`config.mk`:
```
export PLATFORM = ihp-sg13g2
export DESIGN_NAME = seq_ctrl_flat
export DESIGN_NICKNAME = d
export VERILOG_FILES = /design/src/rtl/seq_ctrl_if.sv /design/src/rtl/seq_ctrl.sv /design/src/flat_wrapper.sv
export SDC_FILE = /design/constraint.sdc
export NUM_CORES = 1
export LEC_CHECK = 0
export ABC_AREA = 1
export BUFFER_PORTS_ARGS = -buffer_cell sg13g2_buf_2
export CAP_MARGIN = 5
export CORE_ASPECT_RATIO = 1.75
export CORE_MARGIN = 20
export CORE_UTILIZATION = 62
export DETAILED_ROUTE_END_ITERATION = 10
export MAX_ROUTING_LAYER = Metal4
export PLACE_DENSITY = 0.92
export REMOVE_ABC_BUFFERS = 1
export SKIP_LAST_GASP = 1
export SYNTH_ARGS = -nofsm -noshare
export SYNTH_HDL_FRONTEND = slang
export SYNTH_SLANG_ARGS = --single-unit
export TNS_END_PERCENT = 1
```
`constraint.sdc`:
```
create_clock -name clk -period 2.2 [get_ports clk]
set_clock_uncertainty 0.2 [all_clocks]
set_input_delay 0.44 -clock clk [delete_from_list [all_inputs] [get_ports clk]]
set_output_delay 0.44 -clock clk [all_outputs]
set_load 0.005 [all_outputs]
```
`src/rtl/seq_ctrl_if.sv`:
```
// Host-side command/config bundle and status returns for seq_ctrl.
// SEQ_CTRL_PRESCALE_EN adds the prescale field.
interface seq_ctrl_if #(
   parameter int WIDTH = 4,
   parameter int AW    = 3
`ifdef SEQ_CTRL_PRESCALE_EN
   ,parameter int PRESCALE_W = 8
`endif
);
   logic             cfg_we;
   logic [AW-1:0]    cfg_addr;
   logic [WIDTH-1:0] cfg_data;
   logic [AW-1:0]    cfg_len;
   logic             loop_en;
   logic             start;
   logic             stop;
   logic             hold;
   logic [WIDTH-1:0] count;
   logic [AW-1:0]    idx;
   logic             busy;
   logic             done;
   logic             cfg_err;
`ifdef SEQ_CTRL_PRESCALE_EN
   logic [PRESCALE_W-1:0] prescale;
`endif

   modport master (
`ifdef SEQ_CTRL_PRESCALE_EN
      output prescale,
`endif
      output cfg_we, cfg_addr, cfg_data, cfg_len, loop_en, start, stop, hold,
      input  count, idx, busy, done, cfg_err
   );

   modport slave (
`ifdef SEQ_CTRL_PRESCALE_EN
      input  prescale,
`endif
      input  cfg_we, cfg_addr, cfg_data, cfg_len, loop_en, start, stop, hold,
      output count, idx, busy, done, cfg_err
   );
endinterface

```
`src/rtl/seq_ctrl.sv`:
```
// Table-driven sequence player: steps a writable value table in one-shot or loop mode.
// Define SEQ_CTRL_PRESCALE_EN to hold each value for prescale+1 cycles.
module seq_ctrl #(
   parameter int WIDTH = 4,
   parameter int DEPTH = 8,
   parameter int AW    = $clog2(DEPTH)
`ifdef SEQ_CTRL_PRESCALE_EN
   ,parameter int PRESCALE_W = 8
`endif
) (
   input  logic      clk,
   input  logic      rst_n,
   seq_ctrl_if.slave bus
);
   typedef enum logic [0:0] {S_IDLE = 1'b0, S_RUN = 1'b1} state_e;

   localparam logic [AW-1:0] IDX_ZERO = {AW{1'b0}};
   localparam logic [AW-1:0] IDX_ONE  = AW'(1'b1);

   state_e           state_q, state_d;
   logic [WIDTH-1:0] tbl_q [DEPTH];
   logic [WIDTH-1:0] count_q, count_d;
   logic [AW-1:0]    idx_q, idx_d;
   logic [AW-1:0]    len_q, len_d;
   logic             busy_q, busy_d;
   logic             done_q, done_d;
   logic             err_q, err_d;
   logic             tick_s;
   logic             wr_ok_s;
   logic [AW-1:0]    idx_inc_s;

`ifdef SEQ_CTRL_PRESCALE_EN
   logic [PRESCALE_W-1:0] pre_q, pre_d;
   logic [PRESCALE_W-1:0] psc_q, psc_d;
   assign tick_s = (pre_q == psc_q);
`else
   assign tick_s = 1'b1;
`endif

   assign wr_ok_s   = bus.cfg_we && !busy_q;
   assign idx_inc_s = idx_q + IDX_ONE;

   always_comb begin
      state_d = state_q;
      case (state_q)
         S_IDLE: begin
            if (!bus.stop && bus.start) state_d = S_RUN;
            else                        state_d = S_IDLE;
         end
         S_RUN: begin
            if (bus.stop)       state_d = S_IDLE;
            else if (bus.start) state_d = S_RUN;
            else if (!bus.hold && tick_s && !(idx_q < len_q) && !bus.loop_en)
                                state_d = S_IDLE;
            else                state_d = S_RUN;
         end
         default: state_d = S_IDLE;
      endcase
   end

   // Datapath next values; stop only changes state, so count/idx hold.
   always_comb begin
      count_d = count_q;
      idx_d   = idx_q;
      len_d   = len_q;
      done_d  = 1'b0;
      err_d   = bus.cfg_we && busy_q;
      busy_d  = (state_d == S_RUN);
`ifdef SEQ_CTRL_PRESCALE_EN
      pre_d   = pre_q;
      psc_d   = psc_q;
`endif
      if (bus.stop) begin
         count_d = count_q;
      end else if (bus.start) begin
         len_d   = bus.cfg_len;
         idx_d   = IDX_ZERO;
         count_d = tbl_q[0];
`ifdef SEQ_CTRL_PRESCALE_EN
         pre_d   = {PRESCALE_W{1'b0}};
         psc_d   = bus.prescale;
`endif
      end else if (state_q == S_RUN && !bus.hold) begin
         if (tick_s) begin
`ifdef SEQ_CTRL_PRESCALE_EN
            pre_d = {PRESCALE_W{1'b0}};
`endif
            if (idx_q < len_q) begin
               idx_d   = idx_inc_s;
               count_d = tbl_q[idx_inc_s];
            end else if (bus.loop_en) begin
               idx_d   = IDX_ZERO;
               count_d = tbl_q[0];
            end else begin
               done_d  = 1'b1;
            end
         end else begin
`ifdef SEQ_CTRL_PRESCALE_EN
            pre_d = pre_q + {{(PRESCALE_W-1){1'b0}}, 1'b1};
`endif
            done_d = 1'b0;
         end
      end else begin
         done_d = 1'b0;
      end
   end

   always_ff @(posedge clk) begin
      if (!rst_n) begin
         state_q <= S_IDLE;
         count_q <= {WIDTH{1'b0}};
         idx_q   <= IDX_ZERO;
         len_q   <= IDX_ZERO;
         busy_q  <= 1'b0;
         done_q  <= 1'b0;
         err_q   <= 1'b0;
`ifdef SEQ_CTRL_PRESCALE_EN
         pre_q   <= {PRESCALE_W{1'b0}};
         psc_q   <= {PRESCALE_W{1'b0}};
`endif
         for (int i = 0; i < DEPTH; i++) tbl_q[i] <= {WIDTH{1'b0}};
      end else begin
         state_q <= state_d;
         count_q <= count_d;
         idx_q   <= idx_d;
         len_q   <= len_d;
         busy_q  <= busy_d;
         done_q  <= done_d;
         err_q   <= err_d;
`ifdef SEQ_CTRL_PRESCALE_EN
         pre_q   <= pre_d;
         psc_q   <= psc_d;
`endif
         if (wr_ok_s) tbl_q[bus.cfg_addr] <= bus.cfg_data;
      end
   end

   assign bus.count   = count_q;
   assign bus.idx     = idx_q;
   assign bus.busy    = busy_q;
   assign bus.done    = done_q;
   assign bus.cfg_err = err_q;
endmodule

```
`src/flat_wrapper.sv`:
```
// flat-port wrapper written by rule: the top's interface ports become plain ports
module seq_ctrl_flat 
#(
   parameter int WIDTH = 4,
   parameter int DEPTH = 8,
   parameter int AW    = $clog2(DEPTH)

)
  (clk, rst_n, bus_cfg_we, bus_cfg_addr, bus_cfg_data, bus_cfg_len, bus_loop_en, bus_start, bus_stop, bus_hold, bus_count, bus_idx, bus_busy, bus_done, bus_cfg_err);
  seq_ctrl_if #(.WIDTH(WIDTH), .AW(AW)) bus_i ();
  input  logic clk;
  input  logic rst_n;
  input wire logic [$bits(bus_i.cfg_we)-1:0] bus_cfg_we;
  input wire logic [$bits(bus_i.cfg_addr)-1:0] bus_cfg_addr;
  input wire logic [$bits(bus_i.cfg_data)-1:0] bus_cfg_data;
  input wire logic [$bits(bus_i.cfg_len)-1:0] bus_cfg_len;
  input wire logic [$bits(bus_i.loop_en)-1:0] bus_loop_en;
  input wire logic [$bits(bus_i.start)-1:0] bus_start;
  input wire logic [$bits(bus_i.stop)-1:0] bus_stop;
  input wire logic [$bits(bus_i.hold)-1:0] bus_hold;
  output wire logic [$bits(bus_i.count)-1:0] bus_count;
  output wire logic [$bits(bus_i.idx)-1:0] bus_idx;
  output wire logic [$bits(bus_i.busy)-1:0] bus_busy;
  output wire logic [$bits(bus_i.done)-1:0] bus_done;
  output wire logic [$bits(bus_i.cfg_err)-1:0] bus_cfg_err;
  assign bus_i.cfg_we = bus_cfg_we;
  assign bus_i.cfg_addr = bus_cfg_addr;
  assign bus_i.cfg_data = bus_cfg_data;
  assign bus_i.cfg_len = bus_cfg_len;
  assign bus_i.loop_en = bus_loop_en;
  assign bus_i.start = bus_start;
  assign bus_i.stop = bus_stop;
  assign bus_i.hold = bus_hold;
  assign bus_count = bus_i.count;
  assign bus_idx = bus_i.idx;
  assign bus_busy = bus_i.busy;
  assign bus_done = bus_i.done;
  assign bus_cfg_err = bus_i.cfg_err;
  seq_ctrl #(.WIDTH(WIDTH), .DEPTH(DEPTH), .AW(AW)) u_core (.clk(clk), .rst_n(rst_n), .bus(bus_i));
endmodule
```
* Word level (Yosys, flattened, before mapping)
Memory sizes are Yosys's and may differ from the RTL's.
Cells that the tools add are included.
** Word-level totals
- Flip-flop bits (word level) :: 13
- RAM bits :: 32
- Input port bits :: 17
- Logic and storage cells :: 51
- Memories :: 1
** Memory list
- u_core.tbl_q :: depth 8, bits a word 4, rd ports 2, clocked after memory_dff 0, write ports 8, RTL line seq_ctrl.sv:21 : logic [WIDTH-1:0] tbl_q [DEPTH];
** Cells by class
- Add/subtract/negate cells :: 1
- $lt $le $gt $ge :: 1
- Multiplexer cells :: 21
- Bitwise gates (word level) :: 4
- Reduce and logical (&&, ||, !) cells :: 17
** Operators by type and width (count)
- $mux W4 :: 5
- $mux W3 :: 5
- $mux W1 :: 10
- $logic_and A1 B1 Y1 :: 6
- $logic_not A1 Y1 :: 5
- $reduce_or A5 Y1 :: 1
- $not A1 Y1 :: 4
- $reduce_or A4 Y1 :: 1
- $add A3 B1 Y3 const B :: 1
- $lt A3 B3 Y1 :: 1
- $reduce_and A3 Y1 :: 1
- $reduce_bool A3 Y1 :: 1
- $pmux W1 S2 :: 1
- $reduce_and A2 Y1 :: 1
- $reduce_bool A2 Y1 :: 1

* Depth between registers and ports, before layout
- Depth in word-level cells :: 8
- Mapped depth :: 10
- Mapped depth without buffers :: 10

* Least setup slack after synthesis
Ideal clock, no wire load.
- Kind :: input -> register
- From :: input rst_n
- To :: memory u_core.tbl_q[0][0]
- Library setup time :: 0.128 ns
- Data arrival time :: 0.993 ns
- Slack :: 0.879 ns
- Stages on the path :: 6
- Path buffers :: 0
- Path through :: inv_1 > nor3_1 > nand2b_1 > nor3_1 > inv_1 > o21ai_1
** RTL lines
- start, declared :: RTL line flat_wrapper.sv:12 : input logic rst_n;
- end, declared :: RTL line seq_ctrl.sv:21

==> impl_metrics.csv <==
group,metric,value,unit
status,status,"finished clean",
sta,rsz0062_at_grt,"false",
sta,setup_ws,717,ps
layout,fin_nets,395,
placement,gp_congestion,0.586,
clock_tree,clkSinkCount,45,
global_routing,grt.total_usage,10.5,%
die,coreArea,6550,um^2
detailed_routing,vias,2110,
die,die_h,149,um
detailed_routing,routedWlPerCell,20.6,um
detailed_routing,drt-total-wl,7800,um
global_routing,antenna_found_initial,0,
global_routing,grt_pass1_vias,1936,
power_and_ir_drop,peakVddDrop,0.00389,V
die,taps,0,
sta,final.period_utilization,67.4,%
sta,fin_crit,1480,ps
synthesis,ys_warn_count,1,
clock_tree,clk_latency,230,ps
worst_setup_path,cp-end-kind,"flop",
synthesis,synth_cell_types,20,
clock_tree,cts_tree,"done",
placement,placed_area,4780,um^2
die,dieArea,15300,um^2
clock_tree,cts_root_buffer,"buf_4",
placement,io_buffers,26,
clock_tree,numCtsBuffers,9,
clock_tree,cts.repair.resized,0,
die,ios,27,
power_and_ir_drop,p_leak,119,nW
sta,drv_fanout,0,
placement,dp_hpwl,6190,um
layout,layout-drive-gt1-share,14.8,%
detailed_routing,initialDrtViolationCount,171,
die,die_x,102,um
die,rows,28,
power_and_ir_drop,total_power,1.60,mW
clock_tree,postCtsSetupRepairBufs,0,
power_and_ir_drop,power.density,324,nW/um^2
clock_tree,hold_buffers,0,
clock_tree,htreeDepth,3,
worst_hold_path,hold_path.class,"reg2reg",
detailed_routing,dr.pass1.iters,4,
layout,antenna_cells,0,
worst_setup_path,worstSetupPathType,"in2reg",
layout,area_delta_synth_final,16.6,%
sta,relSlewSlack,87.5,%
job,drv_cap,0,
sta,drv_slew,0,
detailed_routing,avgViaCountPerCell,5.57,
die,floorplan.initialDensity,64.5,%
detailed_routing,drcViolationCount,0,
synthesis,synth_largest_area_cell,"dfrbpq_1",
placement,post-place-ws,501,ps
global_routing,grt.overflow.total,0,
detailed_routing,ant_nets,0,
global_routing,grt_pass1_wl,12400,um
sta,setup_viol,0,
synthesis,ys_top_cells_by_area,"dfrbpq_1 (52%), nand2_1 (16%), o21ai_1 (8.6%)",
sta,worst_pin_slew,313,ps
synthesis,synth.avg_cell_area,14.2,um^2
sta,hold_violations,0,
synthesis,syn_inst,297,
worst_setup_path,crit_fanout,5,
sta,fmax,0.674,GHz
worst_setup_path,start_kind,"primary input",
synthesis,synth_top_area_share,52.1,%
synthesis,ys_ff_latch,45,
synthesis,yosysSeqAreaShare,52.1,%
clock_tree,cts-root-to-sink-buffers,2,
synthesis,syn-cell-area,4230,um^2
layout,fill_cells,323,
worst_setup_path,arrival,1370,ps
worst_setup_path,critical_path_required,2090,ps
global_routing,grt_max_degree,9,
clock_tree,cts.clk_slew.worst_paths,40,ps
sta,setup_tns,0,ps
layout,final_area,4930,um^2
[placed cells by master, fill, tap and decap left out]
cell / count
buf_4: 9
buf_1: 2
nor2_2: 6
o21ai_1: 40
nand2_2: 10
tiehi: 45
nor3_1: 11
nor2_1: 21
nand3_1: 16
a22oi_1: 1
inv_1: 30
dfrbpq_1: 45
a21oi_2: 1
inv_2: 1
nand2_1: 93
nand2b_1: 3
inv_4: 2
buf_2: 26
a21oi_1: 4
inv_8: 1
nor2b_1: 12
[routing by layer]
layer	vias up	wire length (um)	GRT usage [%]
Metal5	-	0	-
Metal1	1101	-	-
Metal4	0	633	0.164
Metal2	926	4370	23.2
Metal3	83	2790	8.88
[critical path, cell delays in order]
cell and delay (ps):
buf_2 70, inv_1 80, nor3_1 180, nand2b_1 170, nor3_1 190, inv_1 130, o21ai_1 120
[cell usage after synthesis]
library cell	number
nand2b_1	3
nor2_1	21
a22oi_1	1
nor2b_1	12
inv_8	1
nor3_1	11
a21oi_2	1
tiehi	1
buf_1	1
inv_1	27
nand2_1	93
inv_4	2
nand2_2	10
a21oi_1	4
nand3_1	16
inv_2	1
dfrbpq_1	45
buf_2	1
nor2_2	6
o21ai_1	40
[per-stage QoR]
stage / utilization, % / hold slack, ps / cells
detailed placement: 73.0 / 81.6 / 367
global route: 75.2 / 103 / 379
finish: 75.2 / 94.5 / 379
floorplan: - / 68.0 / 339
CTS: 75.2 / 94.1 / 379
global placement: 73.0 / 77.3 / 367
[registers in the layout, summed over array words and instances (netlist names)]
name                count
u_core.bus.cfg_err      1
u_core.bus.count        4
u_core.bus.done         1
u_core.bus.idx          3
u_core.len_q            3
u_core.state_q          1
u_core.tbl_q           32
[kinds of logic after synthesis]
kind of cell / after synthesis / share of synthesized area [%]
other: 1 / 0.172
and+or+nand+nor: 172 / 32.7
DFF: 45 / 52.1
AOI/OAI and AO/OA: 46 / 10.0
buffers and inverters: 33 / 4.98
[worst paths after layout]
| kind | startpoint | endpoint | slack (ps) | depth (start not counted) |
|---|---|---|---|---|
| worst max-delay path | rst_n | u_core.tbl_q[2][1] | 720 | 7 |
| worst min-delay path | u_core.tbl_q[3][3] | u_core.tbl_q[3][3] | 90 | 2 |
| worst max register to register | u_core.bus.idx[1] | u_core.bus.idx[2] | 770 | 9 |
| worst min register to register | u_core.tbl_q[3][3] | u_core.tbl_q[3][3] | 90 | 2 |
[layout make-up]
class                   instances  area, um^2  area share [%]
repair buffers                 28         250            5.08
clock inverters                 3        16.3           0.331
inverters                      31         194            3.94
flip-flops and latches         45        2200            44.7
clock buffers                   9         131            2.65
multi-input cells             218        1810            36.7
tie cells                      45         327            6.62
[power by group]
group	switching, mW	internal, mW	total, mW
Sequential	0.0139	1.13	1.15
Combinational	0.0822	0.0406	0.123
Clock	0.173	0.154	0.327
Note: power is estimated with default switching activity, not from simulation.
